The PDK used here is IHP SG13G2 with a modified .lib file: the timing, capacitance and power values were changed, while the .lef, .gds and wire RC files are unchanged. All results below are for the modified .lib, and differ from what the original PDK gives.

## src/rtl/pipeline_ctrl.sv

```systemverilog
// pipeline_ctrl
// Sequencing unit for the five-stage MIPS pipeline. It generates the
// per-cycle load enables and bubble (flush) controls for the PC and the
// IF_ID, ID_EX, EX_MEM and MEM_WB latches. It freezes everything while a
// data access is outstanding, and inserts bubbles for load-use hazards and
// redirects. A halt becomes sticky once HALT reaches MEM and the pipeline
// advances.
//
// Optional feature macro: PIPE_PERF_EN
//   When it is defined, the cycle, stall and bubble performance counters
//   are implemented. When it is undefined, the counter outputs are tied to
//   0 and no counter flops exist.
//
// Ports
//   CLK, nRST                    clock and asynchronous active-low reset
//   ihit, dhit                   instruction fetch / data access completed
//   mem_dREN, mem_dWEN           load/store present in MEM
//   mem_halt                     HALT present in MEM
//   mem_br_taken                 branch resolved taken in MEM
//   id_jump                      J/JAL/JR decoded in ID
//   ex_memtoreg, ex_wsel         load in EX and its destination register
//   id_rs, id_rt, id_uses_rt     ID source registers and rt usage
//   pc_en .. memwb_en            stage load enables (combinational)
//   ifid/idex/exmem_flush        load a bubble instead of the input
//   dstall                       high while waiting on data memory
//   halt                         sticky halt
//   cyc_cnt, stall_cnt, bubble_cnt  performance counters
module pipeline_ctrl #(
   parameter int REGW = 5,
   parameter int CNTW = 32
) (
   input  logic            CLK,
   input  logic            nRST,
   input  logic            ihit,
   input  logic            dhit,
   input  logic            mem_dREN,
   input  logic            mem_dWEN,
   input  logic            mem_halt,
   input  logic            mem_br_taken,
   input  logic            id_jump,
   input  logic            ex_memtoreg,
   input  logic [REGW-1:0] ex_wsel,
   input  logic [REGW-1:0] id_rs,
   input  logic [REGW-1:0] id_rt,
   input  logic            id_uses_rt,
   output logic            pc_en,
   output logic            ifid_en,
   output logic            idex_en,
   output logic            exmem_en,
   output logic            memwb_en,
   output logic            ifid_flush,
   output logic            idex_flush,
   output logic            exmem_flush,
   output logic            dstall,
   output logic            halt,
   output logic [CNTW-1:0] cyc_cnt,
   output logic [CNTW-1:0] stall_cnt,
   output logic [CNTW-1:0] bubble_cnt
);

   typedef enum logic [1:0] {RUN, DWAIT, HALT} state_t;

   state_t state;
   state_t state_next;

   logic dpend;
   logic adv;
   logic lu;
   logic any_flush;

   // Hazard and advance terms
   always_comb begin
      dpend = mem_dREN | mem_dWEN;
      // When a data access is pending, the memory port serves data, so the
      // pipeline advances on dhit rather than ihit.
      adv   = (state != HALT) & (dpend ? dhit : ihit);
      lu    = ex_memtoreg & (ex_wsel != '0) &
              ((ex_wsel == id_rs) | (id_uses_rt & (ex_wsel == id_rt)));
   end

   // Stage enables and flushes. These are combinational so that they take
   // effect in the same cycle as their inputs.
   always_comb begin
      pc_en       = 1'b0;
      ifid_en     = 1'b0;
      idex_en     = 1'b0;
      exmem_en    = 1'b0;
      memwb_en    = 1'b0;
      ifid_flush  = 1'b0;
      idex_flush  = 1'b0;
      exmem_flush = 1'b0;
      if (adv) begin
         idex_en  = 1'b1;
         exmem_en = 1'b1;
         memwb_en = 1'b1;
         if (mem_br_taken) begin
            // A taken branch squashes everything younger than MEM. The
            // squash includes any load-use victim in ID.
            pc_en       = 1'b1;
            ifid_en     = 1'b1;
            ifid_flush  = 1'b1;
            idex_flush  = 1'b1;
            exmem_flush = 1'b1;
         end else if (dpend) begin
            // The memory port carried data this cycle, so no instruction
            // was fetched. A bubble goes into ID and the PC holds.
            ifid_en    = 1'b1;
            ifid_flush = 1'b1;
         end else if (lu) begin
            // Hold PC and IF_ID, and send a bubble into EX.
            idex_flush = 1'b1;
         end else if (id_jump) begin
            pc_en      = 1'b1;
            ifid_en    = 1'b1;
            ifid_flush = 1'b1;
         end else begin
            pc_en   = 1'b1;
            ifid_en = 1'b1;
         end
      end
   end

   assign any_flush = ifid_flush | idex_flush | exmem_flush;

   // Next-state logic
   always_comb begin
      state_next = state;
      case (state)
         RUN: begin
            if (mem_halt & adv)
               state_next = HALT;
            else if (dpend & ~dhit)
               state_next = DWAIT;
         end
         DWAIT: begin
            if (mem_halt & adv)
               state_next = HALT;
            else if (dhit)
               state_next = RUN;
         end
         HALT:    state_next = HALT;
         default: state_next = RUN;
      endcase
   end

   // State register. dstall and halt are registered views of the next state,
   // so each is valid for exactly the cycles spent in DWAIT or HALT.
   always_ff @(posedge CLK or negedge nRST) begin
      if (!nRST) begin
         state  <= RUN;
         dstall <= 1'b0;
         halt   <= 1'b0;
      end else begin
         state  <= state_next;
         dstall <= (state_next == DWAIT);
         halt   <= (state_next == HALT);
      end
   end

`ifdef PIPE_PERF_EN
   // Performance counters. They wrap naturally and freeze once halted.
   always_ff @(posedge CLK or negedge nRST) begin
      if (!nRST) begin
         cyc_cnt    <= '0;
         stall_cnt  <= '0;
         bubble_cnt <= '0;
      end else if (state != HALT) begin
         cyc_cnt <= cyc_cnt + 1'b1;
         if (!adv)
            stall_cnt <= stall_cnt + 1'b1;
         // Every load-use stall raises idex_flush, so any_flush covers it.
         if (adv & any_flush)
            bubble_cnt <= bubble_cnt + 1'b1;
      end
   end
`else
   assign cyc_cnt    = '0;
   assign stall_cnt  = '0;
   assign bubble_cnt = '0;

   logic unused_flush;
   assign unused_flush = any_flush;
`endif

endmodule

```

## config.mk

```make
export PLATFORM = ihp-sg13g2
export DESIGN_NAME = pipeline_ctrl
export DESIGN_NICKNAME = d
export VERILOG_FILES = /design/src/rtl/pipeline_ctrl.sv
export SDC_FILE = /design/constraint.sdc
export NUM_CORES = 1
export LEC_CHECK = 0
export BUFFER_PORTS_ARGS = -buffer_cell sg13g2_buf_2
export CORE_AREA = 18 18 81 84
export CTS_BUF_LIST = sg13g2_buf_8 sg13g2_buf_16
export CTS_CLUSTER_SIZE = 8
export DETAILED_ROUTE_END_ITERATION = 8
export DIE_AREA = 0 0 99 102
export LIB_FILES = /design/modified/sg13g2_stdcell_typ_1p20V_25C.lib
export PLACE_DENSITY = 0.95
export SYNTH_ARGS = -nofsm -noshare
export SYNTH_HDL_FRONTEND = slang
export SYNTH_SLANG_ARGS = --single-unit
export TNS_END_PERCENT = 100
```

## constraint.sdc

```tcl
create_clock -name CLK -period 1.6 [get_ports CLK]
set_clock_uncertainty 0.15 [all_clocks]
set_input_delay 0.16 -clock CLK [delete_from_list [all_inputs] [get_ports CLK]]
set_output_delay 0.16 -clock CLK [all_outputs]
set_load 0.01 [all_outputs]
```

## ihp-sg13g2_excerpts/config.mk

```make
# Excerpt of ihp-sg13g2/config.mk
# A value set with ?= is a default, which the design's own settings replace.
export DONT_USE_CELLS += \
sg13g2_lgcp_1 \
sg13g2_sighold \
sg13g2_slgcp_1 \
sg13g2_dfrbp_2
export CORE_MARGIN ?= 17.5
export PLACE_DENSITY ?= 0.65
export MIN_ROUTING_LAYER    ?= Metal2
export MAX_ROUTING_LAYER    ?= Metal5
```

## ihp-sg13g2_excerpts/tech.lef

```lef
# Excerpt of ihp-sg13g2/lef/sg13g2_tech.lef
LAYER Metal1
  TYPE ROUTING ;
  DIRECTION HORIZONTAL ;
  PITCH 0.42 ;
  WIDTH 0.16 ;
END Metal1
LAYER Metal2
  TYPE ROUTING ;
  DIRECTION VERTICAL ;
  PITCH 0.48 ;
  WIDTH 0.20 ;
END Metal2
LAYER Metal3
  TYPE ROUTING ;
  DIRECTION HORIZONTAL ;
  PITCH 0.42 ;
  WIDTH 0.20 ;
END Metal3
LAYER Metal4
  TYPE ROUTING ;
  DIRECTION VERTICAL ;
  PITCH 0.48 ;
  WIDTH 0.20 ;
END Metal4
LAYER Metal5
  TYPE ROUTING ;
  DIRECTION HORIZONTAL ;
  PITCH 0.42 ;
  WIDTH 0.20 ;
END Metal5
# Excerpt of ihp-sg13g2/lef/sg13g2_stdcell.lef
SITE CoreSite
  CLASS CORE ;
  SIZE 0.48 BY 3.78 ;
END CoreSite
```

## ihp-sg13g2_excerpts/setRC.tcl

```tcl
# Excerpt of ihp-sg13g2/setRC.tcl
# Resistance in kohm and capacitance in pF, per um of wire. Final timing uses extracted values instead.
set_layer_rc -layer Metal2 -resistance 2.53519E-03 -capacitance 1.69121E-04
set_layer_rc -layer Metal3 -resistance 1.54329E-03 -capacitance 1.82832E-04
set_layer_rc -layer Metal4 -resistance 6.31424E-04 -capacitance 1.66454E-04
set_layer_rc -layer Metal5 -resistance 6.84051E-04 -capacitance 8.57431E-05
set_wire_rc -signal -resistance 2.07259E-03 -capacitance 1.73072E-04
set_wire_rc -clock -resistance 2.48603E-03 -capacitance 1.44812E-04
```

## ihp-sg13g2_excerpts/modified/cells.lib

```liberty
/* Modified .lib (not the original IHP SG13G2 values) */
/* An excerpt, not the whole library; the values are the modified ones that the flow read. Cells:
   for some kinds of gate, the type with the most total area after synthesis of the first run. Some
   cells of the worst setup path after layout of the first run are included. Delay tables are given
   for some arcs of that path, cut to the rows and columns near its slews and loads. Where several
   tables fit an arc's edges, the slowest sets its delay; tables that set no delay on this path are
   left out. Further tables are examples, with their first few index points only. Other cells,
   attributes and tables are omitted. */
/* /design/modified/sg13g2_stdcell_typ_1p20V_25C.lib (modified) */
library (sg13g2_stdcell_typ_1p20V_25C) {
  delay_model : table_lookup;
  capacitive_load_unit (1,pf);
  leakage_power_unit : "1pW";
  time_unit : "1ns";
  voltage_unit : "1V";
  input_threshold_pct_fall : 50;
  input_threshold_pct_rise : 50;
  nom_voltage : 1.2;
  output_threshold_pct_fall : 50;
  output_threshold_pct_rise : 50;
  slew_lower_threshold_pct_fall : 20;
  slew_lower_threshold_pct_rise : 20;
  slew_upper_threshold_pct_fall : 80;
  slew_upper_threshold_pct_rise : 80;
  power_lut_template (POWER_7x7ds1) {
    variable_1 : input_transition_time;
    variable_2 : total_output_net_capacitance;
  }
  lu_table_template (TIMING_DELAY_7x7ds1) {
    variable_1 : input_net_transition;
    variable_2 : total_output_net_capacitance;
  }
  power_lut_template (passive_POWER_7x1ds1) {
    variable_1 : input_transition_time;
  }
  cell (sg13g2_a21oi_1) {
    area : 9.072;
    cell_leakage_power : 269.021;
    pin (Y) {
      direction : "output";
      function : "!((A1*A2)+B1)";
      timing () {
        related_pin : "A2";
        timing_sense : negative_unate;
        timing_type : combinational;
        cell_fall (TIMING_DELAY_7x7ds1) {
          index_1 ("0.0186, 0.0966, 0.174");
          index_2 ("0.001, 0.0234");
          values ( \
            "0.0419773, 0.132713", \
            "0.0696242, 0.16856", \
            "0.0877977, 0.199606" \
          );
        }
      }
    }
    pin (A1) {
      direction : "input";
      capacitance : 0.00325503;
    }
    pin (A2) {
      direction : "input";
      capacitance : 0.00329345;
    }
    pin (B1) {
      direction : "input";
      capacitance : 0.00310855;
    }
  }
  cell (sg13g2_a22oi_1) {
    area : 10.8486;
    pin (Y) {
      direction : "output";
      function : "!((A1*A2)+(B1*B2))";
      timing () {
        related_pin : "B1";
        timing_sense : negative_unate;
        timing_type : combinational;
        when : "(A1 * !A2)";
        cell_fall (TIMING_DELAY_7x7ds1) {
          index_1 ("0.0966, 0.174");
          index_2 ("0.001, 0.0234, 0.039");
          values ( \
            "0.0624709, 0.162984, 0.225061", \
            "0.0775196, 0.193302, 0.258276" \
          );
        }
      }
    }
    pin (A1) {
      direction : "input";
      capacitance : 0.0033519;
    }
    pin (A2) {
      direction : "input";
      capacitance : 0.00334335;
    }
    pin (B1) {
      direction : "input";
      capacitance : 0.0032809;
    }
    pin (B2) {
      direction : "input";
      capacitance : 0.00325662;
    }
  }
  cell (sg13g2_and2_1) {
    area : 9.072;
    cell_leakage_power : 242.194;
    pin (X) {
      direction : "output";
      function : "(A*B)";
      timing () {
        related_pin : "A";
        timing_sense : positive_unate;
        timing_type : combinational;
        cell_rise (TIMING_DELAY_7x7ds1) {
          index_1 ("0.0186, 0.0966");
          index_2 ("0.001, 0.0234");
          values ( \
            "0.0762421, 0.155344", \
            "0.11326, 0.193482" \
          );
        }
      }
    }
    pin (A) {
      direction : "input";
      capacitance : 0.00272054;
    }
    pin (B) {
      direction : "input";
      capacitance : 0.00271365;
    }
  }
  cell (sg13g2_buf_1) {
    area : 7.2576;
    cell_leakage_power : 133.484;
    pin (X) {
      direction : "output";
      function : "A";
      internal_power () {
        related_pin : "A";
        rise_power (POWER_7x7ds1) {
          index_1 ("0.0186, 0.0966, 0.174");
          index_2 ("0.001, 0.0234, 0.039");
          values ( \
            "0.00377152, 0.00404212, 0.00403517", \
            "0.00359241, 0.00381421, 0.0038649", \
            "0.00361749, 0.0037802, 0.00378589" \
          );
        }
      }
    }
    pin (A) {
      direction : "input";
      capacitance : 0.00248973;
    }
  }
  cell (sg13g2_buf_2) {
    area : 9.072;
    pin (X) {
      direction : "output";
      function : "A";
      timing () {
        related_pin : "A";
        timing_sense : positive_unate;
        timing_type : combinational;
        cell_fall (TIMING_DELAY_7x7ds1) {
          index_1 ("0.0186, 0.0966");
          index_2 ("0.001, 0.0468");
          values ( \
            "0.093403, 0.187529", \
            "0.148913, 0.245028" \
          );
        }
      }
    }
    pin (A) {
      direction : "input";
      capacitance : 0.00288119;
    }
  }
  cell (sg13g2_dfrbpq_1) {
    area : 48.9888;
    cell_leakage_power : 1072.08;
    pin (Q) {
      direction : "output";
      function : "IQ";
      timing () {
        related_pin : "CLK";
        timing_sense : non_unate;
        timing_type : rising_edge;
        cell_rise (TIMING_DELAY_7x7ds1) {
          index_1 ("0.0186, 0.0966, 0.174");
          index_2 ("0.001, 0.0234");
          values ( \
            "0.190701, 0.270298", \
            "0.236537, 0.316836", \
            "0.267853, 0.348005" \
          );
        }
      }
    }
    pin (CLK) {
      direction : "input";
      capacitance : 0.00276968;
      internal_power () {
        rise_power (passive_POWER_7x1ds1) {
          index_1 ("0.0186, 0.0966, 0.174");
          values ( \
            "0.00751182, 0.00724914, 0.00726709" \
          );
        }
      }
    }
    pin (D) {
      direction : "input";
      capacitance : 0.00141962;
    }
    pin (RESET_B) {
      direction : "input";
      capacitance : 0.00508666;
    }
    ff (IQ,IQN) {
      clear : "RESET_B'";
      clocked_on : "CLK";
      next_state : "D";
    }
  }
  cell (sg13g2_inv_1) {
    area : 5.4432;
    cell_leakage_power : 81.9042;
    pin (Y) {
      direction : "output";
      function : "!(A)";
      timing () {
        related_pin : "A";
        timing_sense : negative_unate;
        timing_type : combinational;
        cell_rise (TIMING_DELAY_7x7ds1) {
          index_1 ("0.0186, 0.0966, 0.174");
          index_2 ("0.001, 0.0234, 0.039");
          values ( \
            "0.0201534, 0.083199, 0.125574", \
            "0.0390367, 0.124831, 0.168895", \
            "0.0484701, 0.157809, 0.207012" \
          );
        }
      }
    }
    pin (A) {
      direction : "input";
      capacitance : 0.00260938;
    }
  }
  cell (sg13g2_mux2_1) {
    area : 18.144;
    cell_leakage_power : 512.385;
    pin (X) {
      direction : "output";
      function : "(!S*A0)+(S*A1)";
      timing () {
        related_pin : "A0";
        timing_sense : positive_unate;
        timing_type : combinational;
        cell_rise (TIMING_DELAY_7x7ds1) {
          index_1 ("0.0186, 0.0966");
          index_2 ("0.001, 0.0234");
          values ( \
            "0.0738744, 0.139909", \
            "0.107082, 0.173428" \
          );
        }
      }
    }
    pin (A0) {
      direction : "input";
      capacitance : 0.00289177;
    }
    pin (A1) {
      direction : "input";
      capacitance : 0.00299999;
    }
    pin (S) {
      direction : "input";
      capacitance : 0.00525232;
    }
  }
  cell (sg13g2_nand2_1) {
    area : 7.2576;
    cell_leakage_power : 201.489;
    pin (Y) {
      direction : "output";
      function : "!(A*B)";
      timing () {
        related_pin : "A";
        timing_sense : negative_unate;
        timing_type : combinational;
        cell_rise (TIMING_DELAY_7x7ds1) {
          index_1 ("0.0186, 0.0966, 0.174");
          index_2 ("0.001, 0.0234, 0.039");
          values ( \
            "0.0206734, 0.0790429, 0.118387", \
            "0.0397721, 0.117857, 0.158605", \
            "0.0493032, 0.14861, 0.194225" \
          );
        }
      }
    }
    pin (A) {
      direction : "input";
      capacitance : 0.00303023;
    }
    pin (B) {
      direction : "input";
      capacitance : 0.00312703;
    }
  }
  cell (sg13g2_nor3_1) {
    area : 9.072;
    cell_leakage_power : 153.085;
    pin (Y) {
      direction : "output";
      function : "!(A+B+C)";
    }
    pin (A) {
      direction : "input";
      capacitance : 0.00361318;
    }
    pin (B) {
      direction : "input";
      capacitance : 0.00362671;
    }
    pin (C) {
      direction : "input";
      capacitance : 0.00347851;
    }
  }
  cell (sg13g2_nor4_2) {
    area : 21.7728;
    pin (Y) {
      direction : "output";
      function : "!(A+B+C+D)";
      timing () {
        related_pin : "B";
        timing_sense : negative_unate;
        timing_type : combinational;
        cell_rise (TIMING_DELAY_7x7ds1) {
          index_1 ("0.0966, 0.174, 0.3294");
          index_2 ("0.001, 0.0468, 0.078");
          values ( \
            "0.169986, 0.526201, 0.7647", \
            "0.191286, 0.553593, 0.792597", \
            "0.220635, 0.605535, 0.845825" \
          );
        }
      }
    }
    pin (A) {
      direction : "input";
      capacitance : 0.00691066;
    }
    pin (B) {
      direction : "input";
      capacitance : 0.00686059;
    }
    pin (C) {
      direction : "input";
      capacitance : 0.00680647;
    }
    pin (D) {
      direction : "input";
      capacitance : 0.00664076;
    }
  }
  cell (sg13g2_o21ai_1) {
    area : 9.072;
    cell_leakage_power : 163.366;
    pin (Y) {
      direction : "output";
      function : "!((A1+A2)*B1)";
      timing () {
        related_pin : "A1";
        timing_sense : negative_unate;
        timing_type : combinational;
        cell_rise (TIMING_DELAY_7x7ds1) {
          index_1 ("0.0186, 0.0966, 0.174");
          index_2 ("0.001, 0.0234");
          values ( \
            "0.0715204, 0.239281", \
            "0.102023, 0.273954", \
            "0.121856, 0.303629" \
          );
        }
      }
    }
    pin (A1) {
      direction : "input";
      capacitance : 0.00313554;
    }
    pin (A2) {
      direction : "input";
      capacitance : 0.00310676;
    }
    pin (B1) {
      direction : "input";
      capacitance : 0.00298496;
    }
  }
  cell (sg13g2_or4_1) {
    area : 14.5152;
    cell_leakage_power : 250.7;
    pin (X) {
      direction : "output";
      function : "(A+B+C+D)";
      timing () {
        related_pin : "A";
        timing_sense : positive_unate;
        timing_type : combinational;
        cell_rise (TIMING_DELAY_7x7ds1) {
          index_1 ("0.0186, 0.0966, 0.174");
          index_2 ("0.001, 0.0234");
          values ( \
            "0.0655235, 0.133075", \
            "0.107311, 0.174714", \
            "0.136187, 0.204788" \
          );
        }
      }
    }
    pin (A) {
      direction : "input";
      capacitance : 0.00253609;
    }
    pin (B) {
      direction : "input";
      capacitance : 0.00244721;
    }
    pin (C) {
      direction : "input";
      capacitance : 0.0024151;
    }
    pin (D) {
      direction : "input";
      capacitance : 0.00233464;
    }
  }
  cell (sg13g2_tielo) {
    area : 7.2576;
    cell_leakage_power : 90.8214;
    pin (L_LO) {
      direction : "output";
      function : "0";
    }
  }
  cell (sg13g2_xor2_1) {
    area : 14.5152;
    cell_leakage_power : 474.98;
    pin (X) {
      direction : "output";
      function : "(A^B)";
      timing () {
        related_pin : "A";
        timing_sense : positive_unate;
        timing_type : combinational;
        when : "!B";
        cell_fall (TIMING_DELAY_7x7ds1) {
          index_1 ("0.0186, 0.0966, 0.174");
          index_2 ("0.001, 0.0234");
          values ( \
            "0.134992, 0.229753", \
            "0.179536, 0.275859", \
            "0.209475, 0.308467" \
          );
        }
      }
      internal_power () {
        related_pin : "B";
        rise_power (POWER_7x7ds1) {
          index_1 ("0.0186, 0.0966, 0.174");
          index_2 ("0.001, 0.0234");
          values ( \
            "0.00512087, 0.00481913", \
            "0.00461867, 0.00457867", \
            "0.00450651, 0.00452177" \
          );
        }
      }
    }
    pin (A) {
      direction : "input";
      capacitance : 0.00586018;
    }
    pin (B) {
      direction : "input";
      capacitance : 0.00523832;
    }
  }
}
```

The following results are with the modified .lib, not the original.
# Word-level counts from Yosys, hierarchy flattened
# Index checks and enable logic that the tools add are counted.
[word_totals]
regBits = 4
input_bits = 26
out_inout_bits = 106
[op_classes]
n_eq_ne = 7
mux = 25
bitwise_logic = 9
n_reduce_logical = 2
[ops]
columns = ["operator", "n"]
rows = [
  ["$mux W1", 20],
  ["$eq A5 B5 Y1", 2],
  ["$mux W2", 4],
  ["$and A1 B1 Y1", 6],
  ["$pmux W2 S3", 1],
  ["$reduce_bool A5 Y1", 1],
  ["$eq A2 B1 Y1 const B", 2],
  ["$eq A2 B2 Y1 const B", 2],
  ["$logic_not A2 Y1", 1],
  ["$ne A2 B2 Y1 const B", 1],
  ["$or A1 B1 Y1", 2],
  ["$not A1 Y1", 1],
]

# Logic depth before layout (Yosys ltp)
# Gate-level depths: netlist of the first run.
[depth]
depth_word = 8
ltp_mapped = 6

# Worst setup path after synthesis of the first run
# Ideal clock, no wire load.
[synth_path]
path_kind = "input to output"
startpoint = "in ex_wsel[0]"
endpoint = "out idex_flush"
t_arrival_ns = 0.874
required_ns = 1.290
slack_ns = 0.416
cell_stages = 5
cell_sequence = "xor2_1 -> nor4_1 -> a22oi_1 -> nor2_2 -> a21o_1"
[synth_via]
elab_chain_len = 8
elab_cells_between_ends = 11
classes_between = "2 x eq/ne; 4 x mux; 4 x bitwise; 1 x reduce/logical"
[synth_rtl]
columns = ["element", "line", "source"]
rows = [
  ["start, declared", "42", "input logic [REGW-1:0] ex_wsel,"],
  ["$eq A5 B5 Y1", "78", "((ex_wsel == id_rs) | (id_uses_rt & (ex_wsel == id_rt)));"],
  ["$and A1 B1 Y1", "78", ""],
  ["$or A1 B1 Y1", "78", ""],
  ["$and A1 B1 Y1 *", "77", "lu = ex_memtoreg & (ex_wsel != '0) &"],
  ["$mux W1 *", "109", "end else if (lu) begin"],
  ["$mux W1 *", "104", "end else if (dpend) begin"],
  ["$mux W1 *", "96", "if (mem_br_taken) begin"],
  ["$mux W1 *", "92", "if (adv) begin"],
  ["end, declared", "52", "output logic idex_flush,"],
]
# Mark *: on every way between the ends. The rest lies on a longest branch, timed or not.

# Final worst setup path of the first run
[layout_path]
startpoint = "in ex_wsel[2]"
endpoint = "out ifid_flush"
[layout_via]
elab_chain_len = 8
elab_cells_between_ends = 11
classes_between = "2 x eq/ne; 4 x mux; 4 x bitwise; 1 x reduce/logical"
[layout_rtl]
columns = ["element", "line", "source"]
rows = [
  ["$eq A5 B5 Y1", "78", ""],
  ["$and A1 B1 Y1", "78", ""],
  ["$or A1 B1 Y1", "78", ""],
  ["$and A1 B1 Y1 *", "77", ""],
  ["$mux W1 *", "109", ""],
  ["$mux W1 *", "104", ""],
  ["$mux W1 *", "96", ""],
  ["$mux W1 *", "92", ""],
  ["end, declared", "51", "output logic ifid_flush,"],
]
# Marked as above.

# Cells and area after synthesis of the first run, for the excerpt's cell types
[synth_cells_by_type]
columns = ["lib_cell", "n", "area_um2"]
rows = [
  ["buf_1", 98, 711.2],
  ["xor2_1", 9, 130.6],
  ["dfrbpq_1", 2, 98.0],
  ["and2_1", 4, 36.3],
  ["o21ai_1", 4, 36.3],
  ["a21oi_1", 3, 27.2],
  ["nor3_1", 3, 27.2],
  ["nand2_1", 3, 21.8],
  ["a22oi_1", 2, 21.7],
  ["mux2_1", 1, 18.1],
  ["or4_1", 1, 14.5],
  ["inv_1", 2, 10.9],
  ["tielo", 1, 7.3],
  ["types not in the excerpt (7)", 8, 81.6],
  ["total", 141, 1242.8],
]

# Cell delays on the worst setup path of the routed design of the first run
# With extracted wires. A load is pins plus wire; the timer also models wire resistance, so a delay can differ from the table's value at that load.
[layout_launch]
path_kind = "input to output"
input_arrival_ns = 0.1600
[layout_path_arcs]
columns = ["lib_cell", "arc", "edge_in_out", "input_wire_delay_ns", "input_transition_ns", "fanout", "load_pF", "cell_delay_ns"]
rows = [
  ["buf_2", "A->X", "fall->fall", 0.0001, 0.0001, 3, 0.0204, 0.1199],
  ["xor2_1", "A->X", "fall->fall", 0.0002, 0.0651, 1, 0.0111, 0.2048],
  ["nor4_2", "B->Y", "fall->rise", 0.0001, 0.1311, 1, 0.0060, 0.2183],
  ["a22oi_1", "B1->Y", "rise->fall", 0.0000, 0.1551, 3, 0.0159, 0.1482],
  ["o21ai_1", "A1->Y", "fall->rise", 0.0001, 0.1212, 1, 0.0052, 0.1408],
  ["a21oi_1", "A2->Y", "rise->fall", 0.0000, 0.1054, 1, 0.0041, 0.0856],
  ["buf_2", "A->X", "fall->fall", 0.0000, 0.0684, 1, 0.0157, 0.1593],
]
[layout_path_end]
t_arrival_ns = 1.2378
required_ns = 1.2900
slack_ns = 0.0522

The following results are with the modified .lib, not the original.
==> impl_metrics.toml, run 1 <==
[run_status]
outcome = "finished, final reports clean"

[cells_and_area]
largest_reg_flops = 2
nFillCells = 271
multi_input_area_um2 = 426.4
seqCellArea_um2 = 97.98
drive_gt1_share_pct = 22.73
final_util_pct = 40.41
final_area_mm2 = 0.001620
nets = 204
top_register = "state"
top_regs = "state (2)"
antennaDiodeCount = 0
syn_to_final_growth_pct = 30.37

[setup_path]
crit_top_cell = "buf_2"
path_cells = "buf_2 > xor2_1 > nor4_2 > a22oi_1 > o21ai_1 > a21oi_1 > buf_2"
r2r_start = "state[0]"
r2r_end = "state[1]"
reg2reg_slack_ns = 0.76
arrival_ns = 1.24
crit_required_ns = 1.29
ff2ff_path_depth = 4
crit_path_end_kind = "output port"
slowest_stage = "nor4_2"
cpPeakStageDelay_ns = 0.22
cp_max_fo = 3
crit_type = "input port to output port"
cp-start-kind = "input port"

[drt]
wl_mm = 4.311
vias_per_cell = 3.114
drc_errors = 0
drtIter0Drc = 18
first_pass_iters = 4
post_drt_wl_per_cell_um = 24.49
via_count = 548
ant_nets = 0

[power_and_ir_drop]
leakage_uw = 0.2401
vdd_drop_max_uv = 546.0
p_per_area_mw_per_mm2 = 236.3

[sta]
worst_pin_slew_ns = 0.2120
drv_fanout = 0
relSlewSlack_pct = 91.55
timing.fmax_ghz = 0.6461
whs_ns = 0.008445
finalCritPeriodShare_pct = 96.74
period_needed_ns = 1.548
final-max-slew-violation-count = 0
setup_viol_count_final = 0
hold_viol_final = 0
tns_ns = 0

[clocking]
clkSinkCount = 2
root_buffer = "buf_8"
h-tree-depth = 1
cts_made_buffers = 3
ctsLongestPathBuffers = 2
postCtsSetupBuffers = 0
clk_latency_ns = 0.19
path_clk_slew_ns = 0.03
cts_tree = "built"

[floorplan]
die_w_um = 99
core_area_mm2 = 0.004010
die_h_um = 102
initial_core_util_pct = 31.00
num_io_pins = 132
die_area_mm2 = 0.01010
rows = 17
taps = 0

[yosys]
postSynthCellCount = 141
synth_cell_types = 20
synth_top_area_share_pct = 57.23
synth_warnings = 1
synth_area_leaders = "buf_1 (57%), xor2_1 (11%), dfrbpq_1 (7.9%)"
ys_seq_area_share_pct = 7.884
syn_area_mm2 = 0.001243
synth_top_area_cell = "buf_1"
syn_avg_cell_area_um2 = 8.815
ys_seq_elements = 2

[hold_path]
hold_end = "state[0]"
min_from = "dhit"
hold_depth = 2
hp-class = "input port to flip-flop"

[placement]
io_buffers = 35
placed_area_mm2 = 0.001539
place.gp.congestion = 0.5904
hpwl_mm = 3.999

[global_routing]
grt_use_total_pct = 5.382
grt_overflow = 0
antenna_found_initial = 0
grt_pass1_wl_mm = 5.464
grt_pass1_vias = 621
grt_max_degree = 6

[job]
cap_violations = 0
-- report_power, final --
part,switching [uW],internal [uW],total (uW)
Clock,33.4,90.2,124
Sequential,10.8,62.4,73.1
Combinational,135,51.4,186
-- how the worst max path moves through the flow --
stage / start / endpoint / slack (ns) / cells past startpoint
floorplan: ex_wsel[0] / idex_flush / 0.42 / 5
global placement: ex_wsel[0] / ifid_flush / 0.09 / 7
detailed placement: ex_wsel[0] / ifid_flush / 0.09 / 7
CTS: ex_wsel[2] / ifid_flush / 0.08 / 7
global route: ex_wsel[2] / ifid_flush / -0.02 / 7
finish: ex_wsel[2] / ifid_flush / 0.05 / 7
-- cells in the mapped netlist --
| master | instances |
|---|---|
| buf_1 | 98 |
| xor2_1 | 9 |
| and2_1 | 4 |
| o21ai_1 | 4 |
| a21oi_1 | 3 |
| nand2_1 | 3 |
| nor3_1 | 3 |
| a22oi_1 | 2 |
| dfrbpq_1 | 2 |
| inv_1 | 2 |
| nor2_1 | 2 |
| a21o_1 | 1 |
| mux2_1 | 1 |
| nand2b_1 | 1 |
| nor2_2 | 1 |
| nor2b_1 | 1 |
| nor4_1 | 1 |
| or4_1 | 1 |
| tielo | 1 |
| xnor2_1 | 1 |
-- metrics by stage --
step	instances	setup WS [ns]	power [uW]
2_1_floorplan	236	0.4159	213.2
3_3_place_gp	173	0.09423	241.1
3_5_place_dp	173	0.08621	243.8
4_1_cts	176	0.07586	369.8
5_1_grt	176	-0.01627	415.2
6_report	176	0.05219	382.9
-- metal layers --
metal	vias to the layer above	track usage, %	share of wire, %	routed length [um]
Metal2	221	14.20	56	2410
Metal3	8	7.952	43	1873
Metal5	-	0	0	0
Metal4	0	0	0.65	28
Metal1	319	-	-	-
-- worst max-delay path, delay by kind of cell --
family / cells / cell delay [ns]
compound gates: 3 / 0.38
simple gates: 1 / 0.22
buf+inv: 2 / 0.28
xor+xnor: 1 / 0.20
-- cell usage in the layout, fill, tap and decap left out --
master | netlist | final
or4_1 | 1 | 1
a21oi_1 | 3 | 3
and2_1 | 4 | 4
nand2_1 | 3 | 3
mux2_1 | 1 | 1
buf_8 | 0 | 3
nor2_2 | 1 | 1
xor2_1 | 9 | 9
nand2b_1 | 1 | 1
a22oi_1 | 2 | 2
xnor2_1 | 1 | 1
tielo | 1 | 96
dfrbpq_1 | 2 | 2
nor2b_1 | 1 | 1
nor4_2 | 0 | 1
o21ai_1 | 4 | 4
inv_1 | 2 | 2
buf_2 | 0 | 35
nor2_1 | 2 | 2
nor3_1 | 3 | 3
a21o_1 | 1 | 1
-- logic make-up after synthesis --
kind of cell / count (synthesis) / synth area share (%)
buffers and inverters: 100 / 58.11
AND/OR/NAND/NOR: 17 / 12.41
XOR/XNOR: 10 / 11.68
flip-flops: 2 / 7.884
other: 1 / 0.5840
multiplexers: 1 / 1.460
AO/OA/AOI/OAI: 10 / 7.878
-- area by class of cell --
type | instances | share of cell area (%)
clock buffers | 3 | 4.367
inverters | 2 | 0.6719
multi-input cells | 38 | 26.32
flip-flops and latches | 2 | 6.047
tie cells | 96 | 43.00
repair buffers | 35 | 19.60
-- repair_timing --
action / in CTS / in global routing
hold buffers: 0 / 0
gates resized for setup: 0 / 1
setup endpoints to repair: 0 / 4
Power figures use the tool's default switching activity.
==> run 2, diff against run 1 <==
ABC_AREA = 1   (was unset)
CORE_AREA = unset   (was 18 18 81 84)
CORE_UTILIZATION = 36   (was unset)
DIE_AREA = unset   (was 0 0 99 102)
The following results are with the modified .lib, not the original.
==> run 2 against run 1 <==
  * Global-route usage up 0.20 points
  * Die area down 4.8%
  * Register-to-register slack lost 0.23 ns
  * Via count increased by 28%
  * Critical path type is now flip-flop to output port
  * Synthesized cell count rose by 30%
  * Final cell count increased by 24%
  * Non-clock buffer count did not move
  * Clock power down 5%
  * Count of clock-buffer cells in the layout unchanged
  * First-iteration DRC count is 44% higher
  * Combinational power grew 13%
  * Power is 4.8% higher
  * Highest routed layer unchanged
==> impl_metrics.toml, run 2 <==
[cells_and_area]
final_common_cell = "tielo"
top_regs = "state (2)"
antennaDiodeCount = 0
final_area_mm2 = 0.001798
nets = 246
nFillCells = 245
syn_to_final_growth_pct = 25.60
largest_reg_flops = 2
seqCellArea_um2 = 97.98
top_register = "state"
drive_gt1_share_pct = 19.27
multi_input_area_um2 = 482.6
layout_common_cells = "tielo (96), buf_2 (35), nand2_1 (34)"

[yosys]
synth_compound_area_share_pct = 3.802
synth.area.mux_share_pct = 0
synth_cell_types = 17
syn_area_mm2 = 0.001432
syn_avg_cell_area_um2 = 7.823
synth_top_area_cell = "buf_1"
synth_comb_area_leader = "buffers and inverters"
ys.flop_type = "dfrbpq_1"
synth_xor_area_share_pct = 1.014
ys_seq_area_share_pct = 6.844
postSynthCellCount = 183
synth_top_area_share_pct = 49.68
ys_seq_elements = 2
synthSimpleGateAreaFrac_pct = 28.90
synth_warnings = 1
synthTopCellsByCount = "buf_1 (98), nand2_1 (34), inv_1 (21)"
yosysMostFrequentCell = "buf_1"
synth_area_leaders = "buf_1 (50%), nand2_1 (17%), inv_1 (8.0%)"

[run_status]
outcome = "finished, final reports clean"

[clocking]
postCtsSetupBuffers = 0
root_buffer = "buf_8"
cts_made_buffers = 3
cts_tree = "built"
clk_latency_ns = 0.19
ctsLongestPathBuffers = 2
cts_hold_buffers = 0
clkSinkCount = 2
cts_resized = 0
path_clk_slew_ns = 0.03
h-tree-depth = 1

[drt]
wl_mm = 4.179
ant_nets = 0
first_pass_iters = 4
vias_per_cell = 3.216
post_drt_wl_per_cell_um = 19.17
via_count = 701
drtIter0Drc = 26
drc_errors = 0

[setup_path]
crit_top_cell = "nand2_1"
cp_max_fo = 6
arrival_ns = 1.06
crit_path_end_kind = "output port"
cpPeakStageDelay_ns = 0.25
worst-path-buf-inv = 3
path_cells = "nand2_1 > o21ai_1 > inv_1 > o21ai_1 > inv_4 > nand2_1 > nand2_1 > buf_2"
slowest_stage = "dfrbpq_1"
cp-start-kind = "flip-flop"
crit_required_ns = 1.29
crit_type = "flip-flop to output port"
critical-path-top-delay-family = "buffers and inverters"

[floorplan]
num_io_pins = 132
die_area_mm2 = 0.009616
core_area_mm2 = 0.003774
initial_core_util_pct = 37.93
die_w_um = 98.06
rows = 16
die_h_um = 98.06
taps = 0

[power_and_ir_drop]
vdd_drop_max_uv = 2860
p_per_area_mw_per_mm2 = 223.1
leakage_uw = 0.2040

[sta]
worst_pin_slew_ns = 0.2716
timing.fmax_ghz = 0.7307
relSlewSlack_pct = 89.17
hold_viol_final = 0
tns_ns = 0
finalCritPeriodShare_pct = 85.54
setup_viol_count_final = 0
rsz0062_at_grt = "false"
drv_fanout = 0
final-max-slew-violation-count = 0
period_needed_ns = 1.369

[hold_path]
hp-class = "input port to async pin"

[placement]
hpwl_mm = 3.982
io_buffers = 35
placed_area_mm2 = 0.001727
place.gp.congestion = 0.5915

[global_routing]
grt_pass1_wl_mm = 5.644
grt_overflow = 0
grt_use_total_pct = 5.578
grt_pass1_vias = 782
antenna_found_initial = 0
grt_max_degree = 7

[job]
cap_violations = 0
run 2: stage by stage:
step,setup WS (ns),instances,utilization [%],power [uW],hold WS [ns]
5_1_grt,0.1062,218,47.64,441.1,0.05751
3_5_place_dp,0.3507,215,45.77,272.0,0.2317
4_1_cts,0.2320,218,47.64,391.8,0.05214
6_report,0.2314,218,47.64,401.2,0.05563
2_1_floorplan,0.5651,278,-,234.0,0.1264
3_3_place_gp,0.3663,215,45.77,268.8,0.2293
run 2: final cells by class:
| cell class | instances | share of cell area, % |
|---|---|---|
| tie cells | 96 | 38.75 |
| clock buffers | 3 | 3.935 |
| repair buffers | 35 | 17.66 |
| inverters | 23 | 7.366 |
| flip-flops and latches | 2 | 5.449 |
| multi-input cells | 59 | 26.84 |
run 2: worst reg2reg max path, stage by stage, from the launching register on:
cell and delay [ns]:
dfrbpq_1 0.25, nand2_1 0.08, o21ai_1 0.05, inv_1 0.06, o21ai_1 0.12, inv_4 0.09, nand2_2 0.04, nand3_1 0.06
inv_1 0.03
run 2: routing by layer:
layer	wire length (um)	part of all wire [%]	GRT usage, %	up-vias
Metal5	0	0	0	-
Metal4	2	0.048	0	0
Metal3	1850	44	8.704	2
Metal2	2326	56	14.32	279
Metal1	-	-	-	420
run 2: logic make-up (layout without fill, tap and decap cells):
group	Yosys count	after routing
and+or+nand+nor	52	52
other	1	96
AOI/OAI and AO/OA	6	6
DFF	2	2
xor gates and xnor gates	1	1
buffers and inverters	121	61
run 2: report_power, final:
group	total, uW	internal [uW]	switching, uW
clock network	118	90.1	27.4
logic	211	56.0	155
registers	72.2	63.3	8.86
total	401	209	192
run 2: path summary, 6_finish.rpt:
| kind | start | to | slack, ns | depth (start not counted) |
|---|---|---|---|---|
| setup / recovery | state[1] | pc_en | 0.23 | 8 |
| min in group CLK | mem_halt | state[1] | 0.06 | 3 |
| hold reg to reg | state[1] | state[1] | 0.24 | 1 |
| max in group asynchronous | nRST | state[0] | 1.22 | 1 |
| hold / removal | nRST | state[1] | 0.06 | 1 |
| setup reg to reg | state[1] | state[0] | 0.53 | 8 |
==> run 3, diff against run 2 <==
==> constraint.sdc (replaced) <==
create_clock -name CLK -period 1.6 [get_ports CLK]
set_clock_uncertainty 0.15 [all_clocks]
set_input_delay 0.32 -clock CLK [delete_from_list [all_inputs] [get_ports CLK]]
set_output_delay 0.32 -clock CLK [all_outputs]
set_load 0.01 [all_outputs]
The following results are with the modified .lib, not the original.
==> run 3 against run 2 <==
  * The flow now finishes with violations (negative setup slack)
  * Global-route usage barely moved
  * Fmax fell by 15%
  * Clock power about the same
  * Sequential power up 2%
  * Worst setup slack lost 0.24 ns
  * Via count is 8.7% higher
  * Power up 11%
  * Cell area rose by 16%
  * First-iteration DRC count is 96% higher
  * Combinational power increased by 21%
  * Count of clock-buffer cells in the layout stayed put
==> impl_metrics.toml, run 3 (synthesized netlist as in run 2, its figures left out) <==
[power_and_ir_drop]
leakage_uw = 0.1899
p_int_uw = 238.6
vdd_drop_max_uv = 1913
combPwrFrac_pct = 57.1
seqPwrFrac_pct = 16.5
switching_power_uw = 208.5
p_per_area_mw_per_mm2 = 214.4
p_sw_share_pct = 46.61
clockPowerShare_pct = 26.4

[sta]
drv_fanout = 0
relSlewSlack_pct = 88.46
final-max-slew-violation-count = 0
setup_viol_count_final = 2
rsz0062_at_grt = "true"
timing.fmax_ghz = 0.6215
finalWorstSetupSlack_ns = -0.009033
hold_viol_final = 0
worst_pin_slew_ns = 0.2894
finalCritPeriodShare_pct = 100.6
whs_ns = 0.2147
period_needed_ns = 1.609

[run_status]
violations = "negative setup slack"
outcome = "finished with violations"

[hold_path]
hp-class = "input port to async pin"

[setup_path]
crit_required_ns = 1.13
crit_path_end_kind = "output port"
cp-start-kind = "input port"
cp_max_fo = 3
crit_type = "input port to output port"
arrival_ns = 1.14

[placement]
io_buffers = 35
hpwl_mm = 3.997
place.gp.congestion = 0.5915

[cells_and_area]
layout_common_cells = "tielo (96), nand2_1 (23), buf_2 (23)"
final_util_pct = 55.29
antennaDiodeCount = 0
final_common_cell = "tielo"
largest_reg_flops = 2
multi_input_area_um2 = 544.3
drive_gt1_share_pct = 30.59
seqCellArea_um2 = 99.79
syn_to_final_growth_pct = 45.75
top_regs = "state (2)"
nFillCells = 217
top_register = "state"
nets = 247

[drt]
ant_nets = 0
vias_per_cell = 3.479
via_count = 762
first_pass_iters = 4
post_drt_wl_per_cell_um = 21.80
drc_errors = 0
wl_mm = 4.774
drtIter0Drc = 51

[global_routing]
grt_pass1_wl_mm = 5.724
antenna_found_initial = 0
grt_pass1_vias = 762
grt_use_total_pct = 5.600
grt_overflow = 0
grt_max_degree = 7

[clocking]
cts_hold_buffers = 0
path_clk_slew_ns = 0.03
h-tree-depth = 1
cts_made_buffers = 3
clkSinkCount = 2
ctsLongestPathBuffers = 2
root_buffer = "buf_8"
cts_tree = "built"
clk_latency_ns = 0.18

[floorplan]
core_area_mm2 = 0.003774
num_io_pins = 132
die_w_um = 98.06
die_area_mm2 = 0.009616
die_h_um = 98.06
taps = 0
rows = 16
initial_core_util_pct = 37.93

[job]
cap_violations = 0
[run 3: cell count changes in the layout (fill, tap and decap cells not counted), sizes merged]
| cell | previous run | this run |
|---|---|---|
| buf | 38 | 39 |
[run 3: repair_timing]
action | CTS | global route
endpoints found under the setup margin | 0 | 5
setup buffers | 0 | 1
gates resized for setup | 0 | 40
[run 3: power groups by stage]
stage          Combinational (uW)  Sequential, uW  Clock (uW)
2_1_floorplan                 159            75.2           0
3_3_place_gp                  197            71.8           0
3_5_place_dp                  200            72.5           0
4_1_cts                       200            72.1         120
5_1_grt                       286            75.8         121
6_report                      255            73.7         118
[run 3: layout make-up]
| type | instances | share of cell area, % |
|---|---|---|
| tie cells | 96 | 33.39 |
| multi-input cells | 59 | 26.09 |
| repair buffers | 36 | 24.96 |
| inverters | 23 | 7.391 |
| flip-flops and latches | 2 | 4.783 |
| clock buffers | 3 | 3.391 |
[run 3: worst max-delay path: stages]
cell,delay [ns]
buf_2,0.10
inv_1,0.05
nand2_1,0.05
nand2_1,0.03
nand2_1,0.05
inv_1,0.03
nand3_1,0.09
nand2_2,0.07
nand3_1,0.10
a21oi_2,0.11
buf_8,0.14
[run 3: layer usage]
metal   global-route usage, %  routed length, um  vias to the layer above
Metal1                      -                  -                      423
Metal5                      0                  0                        -
Metal2                  14.53               2793                      324
Metal4                      0                 64                        0
Metal3                  8.627               1916                       15
[run 3: metrics by stage]
stage	cell area [um^2]	setup slack, ns	std cells	power, uW	setup TNS (ns)
floorplan	2121	0.2902	278	234.0	0
global placement	1727	0.04636	215	268.9	0
detailed placement	1727	0.02905	215	272.3	0
CTS	1798	0.02609	218	392.3	0
global route	2087	-0.07200	219	482.8	-0.2206
finish	2087	-0.009033	219	447.3	-0.01117
[run 3: path summary, 6_finish.rpt]
| kind | start | end | slack [ns] | depth (start not counted) |
|---|---|---|---|---|
| min reg2reg | state[1] | state[1] | 0.21 | 1 |
| max reg2reg | state[0] | state[1] | 0.39 | 9 |
| min in group CLK | state[1] | state[1] | 0.21 | 1 |
| max in group asynchronous | nRST | state[0] | 1.06 | 1 |
| min | nRST | state[1] | 0.21 | 1 |
| max | id_rs[2] | idex_flush | -0.009 | 11 |
